**config.mk**
```make
export PLATFORM = ihp-sg13g2
export DESIGN_NAME = rc_adder_arbiter
export DESIGN_NICKNAME = d
export VERILOG_FILES = /design/src/rtl/rc_adder_pkg.sv /design/src/rtl/rc_adder_arbiter_adder.sv /design/src/rtl/rc_adder_arbiter.sv
export SDC_FILE = /design/constraint.sdc
export NUM_CORES = 1
export LEC_CHECK = 0
export ABC_AREA = 1
export BUFFER_PORTS_ARGS = -buffer_cell sg13g2_buf_1
export CAP_MARGIN = 5
export CORE_MARGIN = 20
export CORE_UTILIZATION = 30
export DETAILED_ROUTE_END_ITERATION = 12
export PLACE_DENSITY = 0.65
export SYNTH_ARGS = -nofsm -noshare
export SYNTH_HDL_FRONTEND = slang
export SYNTH_SLANG_ARGS = --single-unit
```
**constraint.sdc**
```tcl
create_clock -name clk -period 2.9 [get_ports clk]
set_input_delay 0 -clock clk [delete_from_list [all_inputs] [get_ports clk]]
set_output_delay 0 -clock clk [all_outputs]
set_load 0.03 [all_outputs]
```
**src/rtl/rc_adder_pkg.sv**
```systemverilog
// Shared types and the round-robin pick helper for the approximate-adder arbiter.
// Default geometry: 16-bit operands, 4 requesters, 5-bit K configuration.
package rc_adder_pkg;

    localparam int RC_W     = 16;
    localparam int RC_N_REQ = 4;
    localparam int RC_KW    = 5;
    localparam int RC_IDW   = $clog2(RC_N_REQ);

    typedef enum logic {
        EMPTY = 1'b0,
        FULL  = 1'b1
    } state_e;

    typedef struct packed {
        logic [RC_W:0]       sum;
        logic [RC_IDW-1:0]   id;
    } res_t;

    typedef struct packed {
        logic                found;
        logic [RC_IDW-1:0]   idx;
    } pick_t;

    // Walks offsets from the highest down so the smallest offset from ptr wins last.
    function automatic pick_t rr_pick(input logic [RC_N_REQ-1:0] valid,
                                      input logic [RC_IDW-1:0]   ptr);
        pick_t p;
        int    j;
        p = '0;
        for (int i = RC_N_REQ - 1; i >= 0; i--) begin
            j = (int'(ptr) + i) % RC_N_REQ;
            if (valid[j]) begin
                p.found = 1'b1;
                p.idx   = RC_IDW'(j);
            end
        end
        return p;
    endfunction

endpackage

```
**src/rtl/rc_adder_arbiter_adder.sv**
```systemverilog
// Combinational W-bit ripple-carry adder whose lowest k cells are approximate:
// an approximate cell outputs a & b & cin and forces its carry-out to 1.
module approx_rc_adder #(
    parameter int W  = 16,
    parameter int KW = 5
) (
    input  logic [W-1:0]  a,
    input  logic [W-1:0]  b,
    input  logic [KW-1:0] k,
    output logic [W:0]    sum
);

    logic [W-1:0] is_apx;

    for (genvar gi = 0; gi < W; gi++) begin : g_cell_mode
        assign is_apx[gi] = (KW'(gi) < k);
    end

    always_comb begin
        logic carry;
        carry = 1'b0;
        sum   = '0;
        for (int i = 0; i < W; i++) begin
            if (is_apx[i]) begin
                sum[i] = a[i] & b[i] & carry;
                carry  = 1'b1;
            end else begin
                sum[i] = a[i] ^ b[i] ^ carry;
                carry  = (a[i] & b[i]) | (carry & (a[i] ^ b[i]));
            end
        end
        sum[W] = carry;
    end

endmodule

```
**src/rtl/rc_adder_arbiter.sv**
```systemverilog
// Round-robin arbiter sharing one approximate adder among N_REQ requesters, one-deep result register.
// Optional error monitor (exact reference adder + statistics) enabled by RC_ARB_ERR_MON_EN.
module rc_adder_arbiter
    import rc_adder_pkg::*;
#(
    parameter int W     = RC_W,
    parameter int N_REQ = RC_N_REQ,
    parameter int KW    = RC_KW
) (
    input  logic                       clk,
    input  logic                       rst,
    input  logic [N_REQ-1:0]           req_valid,
    output logic [N_REQ-1:0]           req_ready,
    input  logic [N_REQ*W-1:0]         req_a,
    input  logic [N_REQ*W-1:0]         req_b,
    output logic                       res_valid,
    input  logic                       res_ready,
    output logic [W:0]                 res_sum,
    output logic [$clog2(N_REQ)-1:0]   res_id,
    input  logic [KW-1:0]              cfg_k,
    output logic                       busy
`ifdef RC_ARB_ERR_MON_EN
    ,
    input  logic                       err_clr,
    output logic [31:0]                err_acc,
    output logic [W:0]                 err_max,
    output logic [15:0]                err_cnt
`endif
);

    localparam int IDW = $clog2(N_REQ);
    localparam logic [KW-1:0] K_MAX = KW'(W);

    state_e          state_q, state_d;
    logic [IDW-1:0]  rr_ptr_q, rr_ptr_d;
    logic [KW-1:0]   k_q, k_d;
    res_t            res_q, res_d;

    pick_t           pick;
    logic            accept;
    logic            xfer;
    logic [W-1:0]    a_sel, b_sel;
    logic [W:0]      sum_apx;
    logic [KW-1:0]   k_clamped;

    assign pick      = rr_pick(req_valid, rr_ptr_q);
    assign a_sel     = req_a[pick.idx*W +: W];
    assign b_sel     = req_b[pick.idx*W +: W];
    assign k_clamped = (cfg_k > K_MAX) ? K_MAX : cfg_k;

    approx_rc_adder #(.W(W), .KW(KW)) u_apx (
        .a   (a_sel),
        .b   (b_sel),
        .k   (k_q),
        .sum (sum_apx)
    );

    always_comb begin
        accept    = (state_q == EMPTY) | (res_ready & res_valid);
        req_ready = '0;
        if (accept && pick.found && !rst) begin
            req_ready[pick.idx] = 1'b1;
        end
        xfer = |(req_valid & req_ready);

        state_d  = state_q;
        res_d    = res_q;
        rr_ptr_d = rr_ptr_q;
        k_d      = k_q;
        if (xfer) begin
            state_d   = FULL;
            res_d.sum = sum_apx;
            res_d.id  = pick.idx;
            rr_ptr_d  = (pick.idx == IDW'(N_REQ - 1)) ? '0 : pick.idx + 1'b1;
        end else if (state_q == FULL && res_ready) begin
            state_d = EMPTY;
        end
        // K only changes while idle so a held result always matches the K it was computed with.
        if (state_q == EMPTY && !xfer) begin
            k_d = k_clamped;
        end
    end

    always_ff @(posedge clk) begin
        if (rst) begin
            state_q  <= EMPTY;
            res_q    <= '0;
            rr_ptr_q <= '0;
            k_q      <= '0;
        end else begin
            state_q  <= state_d;
            res_q    <= res_d;
            rr_ptr_q <= rr_ptr_d;
            k_q      <= k_d;
        end
    end

    assign res_valid = (state_q == FULL);
    assign res_sum   = res_q.sum;
    assign res_id    = res_q.id;
    assign busy      = res_valid;

`ifdef RC_ARB_ERR_MON_EN
    logic [W:0]   sum_exact;
    logic [W:0]   diff;
    logic [32:0]  acc_sum;
    logic [31:0]  err_acc_q;
    logic [W:0]   err_max_q;
    logic [15:0]  err_cnt_q;

    approx_rc_adder #(.W(W), .KW(KW)) u_exact (
        .a   (a_sel),
        .b   (b_sel),
        .k   ('0),
        .sum (sum_exact)
    );

    assign diff    = (sum_apx >= sum_exact) ? (sum_apx - sum_exact) : (sum_exact - sum_apx);
    assign acc_sum = {1'b0, err_acc_q} + 33'(diff);

    always_ff @(posedge clk) begin
        if (rst || err_clr) begin
            err_acc_q <= '0;
            err_max_q <= '0;
            err_cnt_q <= '0;
        end else if (xfer) begin
            err_acc_q <= acc_sum[32] ? '1 : acc_sum[31:0];
            if (diff > err_max_q) begin
                err_max_q <= diff;
            end
            if (err_cnt_q != '1) begin
                err_cnt_q <= err_cnt_q + 1'b1;
            end
        end
    end

    assign err_acc = err_acc_q;
    assign err_max = err_max_q;
    assign err_cnt = err_cnt_q;
`endif

endmodule

```
### Yosys cells after proc, flatten, opt, wreduce, memory -nomap -nowiden

Index checks and enable logic that the tools add are counted.

* reduce and logical (&&, ||, !) cells: 12
* mux-type cells: 54
* shifts and indexed selects: 2
* bitwise gates (word level): 99
* add/sub/neg operators: 4
* magnitude comparators: 23
* equality and inequality tests: 1

Operators by type and width (number)
* 64-bit by 7-bit variable part select with 16-bit output: 2
* 1-bit AND: 47
* 1-bit two-way mux: 42
* 4-bit by 5-bit less-than comparator with 1-bit output, first input constant: 8
* 1-bit XOR: 31
* 3-bit by 5-bit less-than comparator with 1-bit output, first input constant: 4
* 1-bit bitwise OR: 16
* 3-bit by 4-bit less-than comparator with 1-bit output, second input constant: 3
* 3-bit two-way mux: 4
* 1-bit by 5-bit less-than comparator with 1-bit output, first input constant: 2
* 2-bit by 5-bit less-than comparator with 1-bit output, first input constant: 2
* 1-bit binary-select mux with 2-bit select: 4
* 2-bit by 3-bit less-than comparator with 1-bit output, second input constant: 2
* 2-bit OR reduction: 3
* 5-bit > comparator, second input constant: 1
* 1-bit logical AND: 5
* 5-bit two-way mux: 1
* 2-bit by 1-bit adder with 2-bit output, second input constant: 2
* 2-bit adder, second input constant: 2
* 4-bit AND: 1
* 4-bit two-way mux: 1
* 4-bit OR reduction: 1
* 1-bit AND, first input constant: 3
* 1-bit demux with 2-bit select: 1
* other kinds (6): 7

* bits in registers: 27
* input port bits: 140
* word-level logic and storage cells: 200
* output and inout port bits: 25

### Logic depth before layout (Yosys ltp)

Gate-level depths: netlist of run 1.

* depth in word-level cells: 58
* depth in mapped cells: 48
* depth with buffers taken out: 47

### Cells and area by module

A second synthesis of run 1 with hierarchy kept.

* cells, all modules: 596
* area total of the unflattened synthesis: 6366.5 um^2

By module, submodules not included
* rc_adder_arbiter: cells each 453, times used 1, seq. area each 1322.7 um^2, area an instance 4958.6 um^2
* approx_rc_adder: cells each 143, times used 1, seq. area each 0.0 um^2, area an instance 1407.9 um^2

### Least setup slack after synthesis of run 1

OpenSTA, ideal clock, no wires.

* kind: reg2reg
* from: register rr_ptr_q[0]
* to: register res_q (netlist bit res_sum[15])
* cell stages (with the launch flop): 45
* buffers on the path: 4
* data required time: 2.776 ns
* arrival: 2.904 ns
* slack: -0.128 ns
* cells stage by stage: dfrbpq_1 buf_16 nand2_2 nand2_2 nor2_2 nor2_1 nand2_2 nand3_1 buf_4 nand2_2 buf_8 nor2_2 buf_4 a22oi_1 and3_2 xnor2_1 nand2_2 nand2_2 [... 9 more ...] nand2_2 nand2_2 nand3_1 nand2_2 nand2_2 nand2_2 nand2_2 nand2_2 nand3_1 nand2_2 nand2_2 nand2_2 nand2_2 nand2_2 nand2_2 nand2_2 nand3_1 a21oi_1

* cells in the longest elaborated chain, start to end: 55
* elaborated cells between the ends (all ways): 107
* those cells by class: add/sub (3); order compare (2); shift (2); mux (34); bitwise (62); reduce/logical (4)

RTL lines
* from (decl): RTL line rc_adder_arbiter.sv:35 `logic [IDW-1:0] rr_ptr_q, rr_ptr_d;`
* from (signal assigned): RTL line rc_adder_arbiter.sv:93 `rr_ptr_q <= rr_ptr_d;`
* 2-bit adder: RTL line rc_adder_pkg.sv:32 `j = (int'(ptr) + i) % RC_N_REQ;`
* 1-bit binary-select mux with 2-bit select: RTL line rc_adder_pkg.sv:33 `if (valid[j]) begin`
* 1-bit two-way mux (implied by the code) (2 in a row): RTL line rc_adder_pkg.sv:33
* 3-bit two-way mux (3 in a row): RTL line rc_adder_pkg.sv:33
* 3-bit two-way mux *: RTL line rc_adder_pkg.sv:33
* 64-bit by 7-bit variable part select with 16-bit output (on tied branches): RTL line rc_adder_arbiter.sv:47, rc_adder_arbiter.sv:48
* 1-bit AND
* 1-bit two-way mux: RTL line rc_adder_arbiter_adder.sv:24 `if (is_apx[i]) begin`
* [... 36 more ...]
* 1-bit AND: RTL line rc_adder_arbiter_adder.sv:29 `carry = (a[i] & b[i]) | (carry & (a[i] ^ b[i]));`
* 1-bit bitwise OR: RTL line rc_adder_arbiter_adder.sv:29
* 1-bit two-way mux: RTL line rc_adder_arbiter_adder.sv:24
* 1-bit AND: RTL line rc_adder_arbiter_adder.sv:29
* 1-bit bitwise OR: RTL line rc_adder_arbiter_adder.sv:29
* 1-bit two-way mux: RTL line rc_adder_arbiter_adder.sv:24
* 1-bit XOR / 1-bit AND (equally long branches): RTL line rc_adder_arbiter_adder.sv:28, rc_adder_arbiter_adder.sv:25
* 1-bit two-way mux: RTL line rc_adder_arbiter_adder.sv:24
* to (signal assigned): RTL line rc_adder_arbiter.sv:92 `res_q <= res_d;`
* to (decl): RTL line rc_adder_arbiter.sv:37 `res_t res_q, res_d;`

Mark *: on every way between the ends. The rest lies on a longest branch, timed or not. The select of a mux whose other input is x is not followed.
A chain may end at the register's enable or synchronous reset.

### Worst setup path after layout of run 1

Ends and elaborated chain as after synthesis.

==> out/metrics.cfg, run 1 <==
[status]
status = complete, but fails checks
violations = setup timing

[floorplanning]
n_tap_cell = 0
start_util = 0.3104
die-area_sq_um = 29840
ios = 165
row_count = 34
die_w_um = 172.7
die_y_um = 172.7
coreArea_sq_um = 17030

[finish]
nFillCells = 1110
multi_input_area_sq_um = 3524
layout_commonest_cell = buf_1
final_cell_mix = buf_1 (292), nand2_1 (72), nor2_1 (48)
drive_gt1_frac = 0.1180
fin_cells = 788
final_util = 0.4634
finalInstanceArea_sq_um = 7891
n_antenna_cell = 0
seq_area_sq_um = 1325
area_growth_pct = 49.30
nets = 929

[sta]
fin_setup_tns_ns = -2.271
hold_slack_ns = 0.02625
setup_viol = 8
setup_slack_ns = -0.3883
skew_ns = 0.006071
final-hold-violation-count = 0
fanout_violations = 0
tightest_slew_ns = 0.3770
grt_setup_unrepaired = yes
period_needed_ns = 3.288
final.period_utilization = 1.134
slew_violations = 0
fmax_ghz = 0.3041
slew_headroom = 0.8496

[logic_synthesis]
synthCells = 462
ys_ff_latch = 27
yosysSeqAreaShare = 0.2503
syn_area_sq_um = 5285
synth_area_leader_cell = dfrbpq_1
ys_types = 32
yosysWarnings = 1
avgSynthCellArea_sq_um = 11.44
synth_top_area_share = 0.2503
synth_area_leaders = dfrbpq_1 (25%), nand2_1 (11%), a22oi_1 (9.0%)

[global_route]
antenna_found_initial = 0
grt_usage = 0.08021
grt_pass1_vias = 4350
overflow = 0
grt_max_degree = 9
grt_pass1_wl_um = 27400

[detailed_routing]
dr.pass1.iters = 4
drt-initial-drc-count = 151
vias = 4177
drtAntennaViolNets = 0
wire_per_inst_um = 22.15
route.detailed.drc = 0
via_per_inst = 5.301
routed_wirelength_um = 17460

[power_and_ir_drop]
p_leak_nw = 600.5
p_per_area_nw_per_um2 = 369.3
report.power.total_mw = 2.914
ir_drop_mv = 13.91

[critical_path]
worstSetupPathType = flip-flop to flip-flop
reg2reg_depth = 45
slowest_delay_ns = 0.24
crit_path_end_kind = flip-flop
cp_max_fo = 7
required_ns = 2.97
cp_slowest_cell = dfrbpq_2
rr_endpoint = res_sum[15]
start_kind = flip-flop
cpMostUsedCell = nand2_2
reg2reg_from = rr_ptr_q[0]
reg2reg_slack_ns = -0.39
worstPathArrival_ns = 3.36

[hold_path]
worstHoldPathType = primary input to flip-flop
holdPathEnd = busy
min_delay_path_depth = 3
worstHoldStart = res_ready

[clocking]
cts_tree = done
cts_sinks = 27
clock_latency_ns = 0.20
clock_path_buffers = 2
clkTransAtPathRegs_ns = 0.05
numCtsBuffers = 5
root_buffer = buf_4
h-tree-depth = 2

[placed_design]
portBuffers = 164
routabilityCongestion = 0.6080
post-dp-hpwl_um = 13910
place_ws_ns = -0.3191
postPlaceCellArea_sq_um = 7047
place_inst = 708

[flow_run]
max-cap-violations = 0

cell usage after synthesis:
master and instances:
nand2_1 79, and3_1 1, xor2_1 8, nand3_1 26
dfrbpq_1 27, or2_1 2, o21ai_1 21, nand4_1 3
inv_1 42, buf_2 1, buf_16 1, buf_1 16
a21o_1 2, nand3b_1 2, a221oi_1 12, nand2b_1 8
and2_1 5, buf_8 2, buf_4 3, a22oi_1 44
nand2_2 36, nor2b_1 9, nor3_1 4, xnor2_1 8
and3_2 1, nor2_2 7, tiehi 1, a21oi_2 2
inv_4 1, a21oi_1 34, nor2_1 53, nor3_2 1
power breakdown:
part | switching (mW) | internal, mW
combinational | 1.13 | 0.950
sequential | 0.0391 | 0.649
clock | 0.0796 | 0.0649
total | 1.25 | 1.66
critical path: cells and delay by family, from the launching register on:
family	cells	cell delay [ns]
AND/OR/NAND/NOR	40	2.46
AO/OA/AOI/OAI	2	0.17
flip-flops	1	0.24
buffers and inverters	3	0.32
what timing repair did:
item | in CTS | in global routing
pin swaps | 17 | 26
endpoints found under the setup margin | 6 | 13
setup buffers | 108 | 25
resized for setup | 10 | 19
cloned | 0 | 0
hold buffers | 4 | 0
hold endpoints to repair | 4 | 0
cell families after synthesis:
family,after synthesis,share of synthesized area
xor+xnor,16,0.04395
simple gates,237,0.3815
other cells,1,0.001374
buf+inv,66,0.09478
flops,27,0.2503
compound gates,115,0.2280
how the worst max path moves through the flow:
stage                 from           to  slack (ns)  cells past startpoint
2_1_floorplan  rr_ptr_q[0]  res_sum[15]       -0.07                     43
3_3_place_gp   rr_ptr_q[0]  res_sum[15]       -0.16                     42
3_5_place_dp   rr_ptr_q[0]  res_sum[15]       -0.32                     42
4_1_cts        rr_ptr_q[0]  res_sum[15]       -0.26                     42
5_1_grt        rr_ptr_q[0]  res_sum[15]       -0.71                     46
6_report       rr_ptr_q[0]  res_sum[15]       -0.39                     45
layout make-up:
cell class              instances  share of cell area
flip-flops and latches         27              0.1679
repair buffers                317              0.3201
multi-input cells             368              0.4465
tie cells                      27             0.02483
inverters                      43             0.03081
clock buffers                   5            0.009198
clock inverters                 1           0.0006898
routing by layer:
metal,vias to the layer above,routed length [um],global-route usage
Metal1,2205,-,-
Metal2,1859,9269,0.2154
Metal3,113,7552,0.1164
Metal4,0,634,0.0006180
Metal5,-,0,0
registers in the layout, indices dropped and copies added (netlist names):
signal	cells
res_sum	17
k_q	5
res_id	2
rr_ptr_q	2
busy	1
No activity file was read; power rests on OpenSTA's default activity.
==> run 2, diff against run 1 <==
- PLACE_DENSITY: 0.65 -> 0.63
- clock period: 2.9 -> 3.69 ns (I/O delays scaled with it)
==> out/metrics.cfg, run 2 (synthesized netlist as in run 1, its figures left out) <==
[status]
status = finished, final reports clean

[critical_path]
worstPathArrival_ns = 3.48
crit_path_end_kind = flip-flop
required_ns = 3.76
cp_slowest_cell = nor3_2
cpMostUsedCell = nand2_2
start_kind = flip-flop
cp_max_fo = 8
slowest_delay_ns = 0.23
worstSetupPathType = flip-flop to flip-flop

[finish]
finalInstanceArea_sq_um = 6909
multi_input_area_sq_um = 3473
drive_gt1_frac = 0.09720
area_growth_pct = 30.72
final_cell_mix = buf_1 (197), nand2_1 (75), nor2_1 (52)
nets = 820
largest_reg_flops = 17
nFillCells = 1146
layout_commonest_cell = buf_1
n_antenna_cell = 0
seq_area_sq_um = 1325

[sta]
slew_violations = 0
fanout_violations = 0
tightest_slew_ns = 0.3442
fmax_ghz = 0.2938
slew_headroom = 0.8627
setup_viol = 0
final.period_utilization = 0.9226
period_needed_ns = 3.404
final-hold-violation-count = 0
skew_ns = 0.004090
hold_slack_ns = 0.01647

[detailed_routing]
route.detailed.drc = 0
drt-initial-drc-count = 138
routed-wl-metal3_um = 7515
drtAntennaViolNets = 0
dr_wl_metal4_um = 196
vias = 3660
wl_metal2_um = 7798
via_per_inst = 5.390
wire_per_inst_um = 22.84
dr.pass1.iters = 4
routed_wirelength_um = 15510

[power_and_ir_drop]
p_per_area_nw_per_um2 = 265.6
report.power.total_mw = 1.835
ir_drop_mv = 6.525
p_leak_nw = 651.6

[placed_design]
post-dp-hpwl_um = 13560
portBuffers = 164
routabilityCongestion = 0.6041
postPlaceCellArea_sq_um = 6584

[clocking]
numCtsBuffers = 5
clkTransAtPathRegs_ns = 0.05
clock_path_buffers = 2
clock_latency_ns = 0.20
h-tree-depth = 2
root_buffer = buf_4
cts_tree = done
cts_sinks = 27

[floorplanning]
row_count = 34
die-area_sq_um = 29840
n_tap_cell = 0
die_y_um = 172.7
die_w_um = 172.7
ios = 165
start_util = 0.3104
coreArea_sq_um = 17030

[global_route]
grt_usage = 0.06852
grt_pass1_vias = 3749
grt_pass1_wl_um = 23520
grt_max_degree = 9
antenna_found_initial = 0
overflow = 0

[flow_run]
max-cap-violations = 0

[hold_path]
worstHoldPathType = primary input to flip-flop

-- run 2: what timing repair did --
action | 4_1_cts | 5_1_grt
setup buffers | 0 | 15
endpoints found under the hold margin | 4 | 0
setup endpoints to repair | 0 | 6
hold buffers | 4 | 0
gates resized for setup | 0 | 17
-- run 2: critical path: cells and delay by family, from the launching register on --
kind / cells / cell delay, ns
AOI/OAI and AO/OA: 1 / 0.07
buffers and inverters: 1 / 0.09
DFF: 1 / 0.21
and+or+nand+nor: 42 / 2.93
-- run 2: metrics by stage --
step	instances	worst slack, ns	util	TNS, ns
after floorplan	488	0.6618	-	0
after global placement	654	0.3262	0.3867	0
after detailed placement	654	0.09673	0.3867	0
after CTS	664	0.06646	0.3951	0
after global routing	679	-0.06326	0.4058	-0.08992
final	679	0.2858	0.4058	0
-- run 2: cell type report --
| type | count | area share |
|---|---|---|
| clock inverter | 1 | 0.0007878 |
| inverter | 43 | 0.03466 |
| clock buffer | 5 | 0.01050 |
| tie | 27 | 0.02836 |
| multi-input combinational | 368 | 0.5026 |
| timing repair buffer | 208 | 0.2314 |
| sequential | 27 | 0.1917 |
-- run 2: worst paths after layout --
check / start / to / slack (ns) / depth (start not counted)
max reg2reg: rr_ptr_q[0] / res_sum[15] / 0.29 / 44
min reg2reg: res_sum[7] / res_sum[7] / 0.30 / 2
min: rst / k_q[0] / 0.02 / 2
max: rr_ptr_q[0] / res_sum[15] / 0.29 / 44
-- run 2: per-layer routing --
layer,track usage,vias to the layer above,part of all wire
Metal1,-,1991,-
Metal5,0,-,0
Metal3,0.1163,40,0.48
Metal4,0,0,0.013
Metal2,0.1627,1629,0.50
-- run 2: power by group --
group	switching (mW)	internal [mW]	total (mW)
sequential	0.0290	0.510	0.539
combinational	0.729	0.453	1.18
clock	0.0623	0.0510	0.114
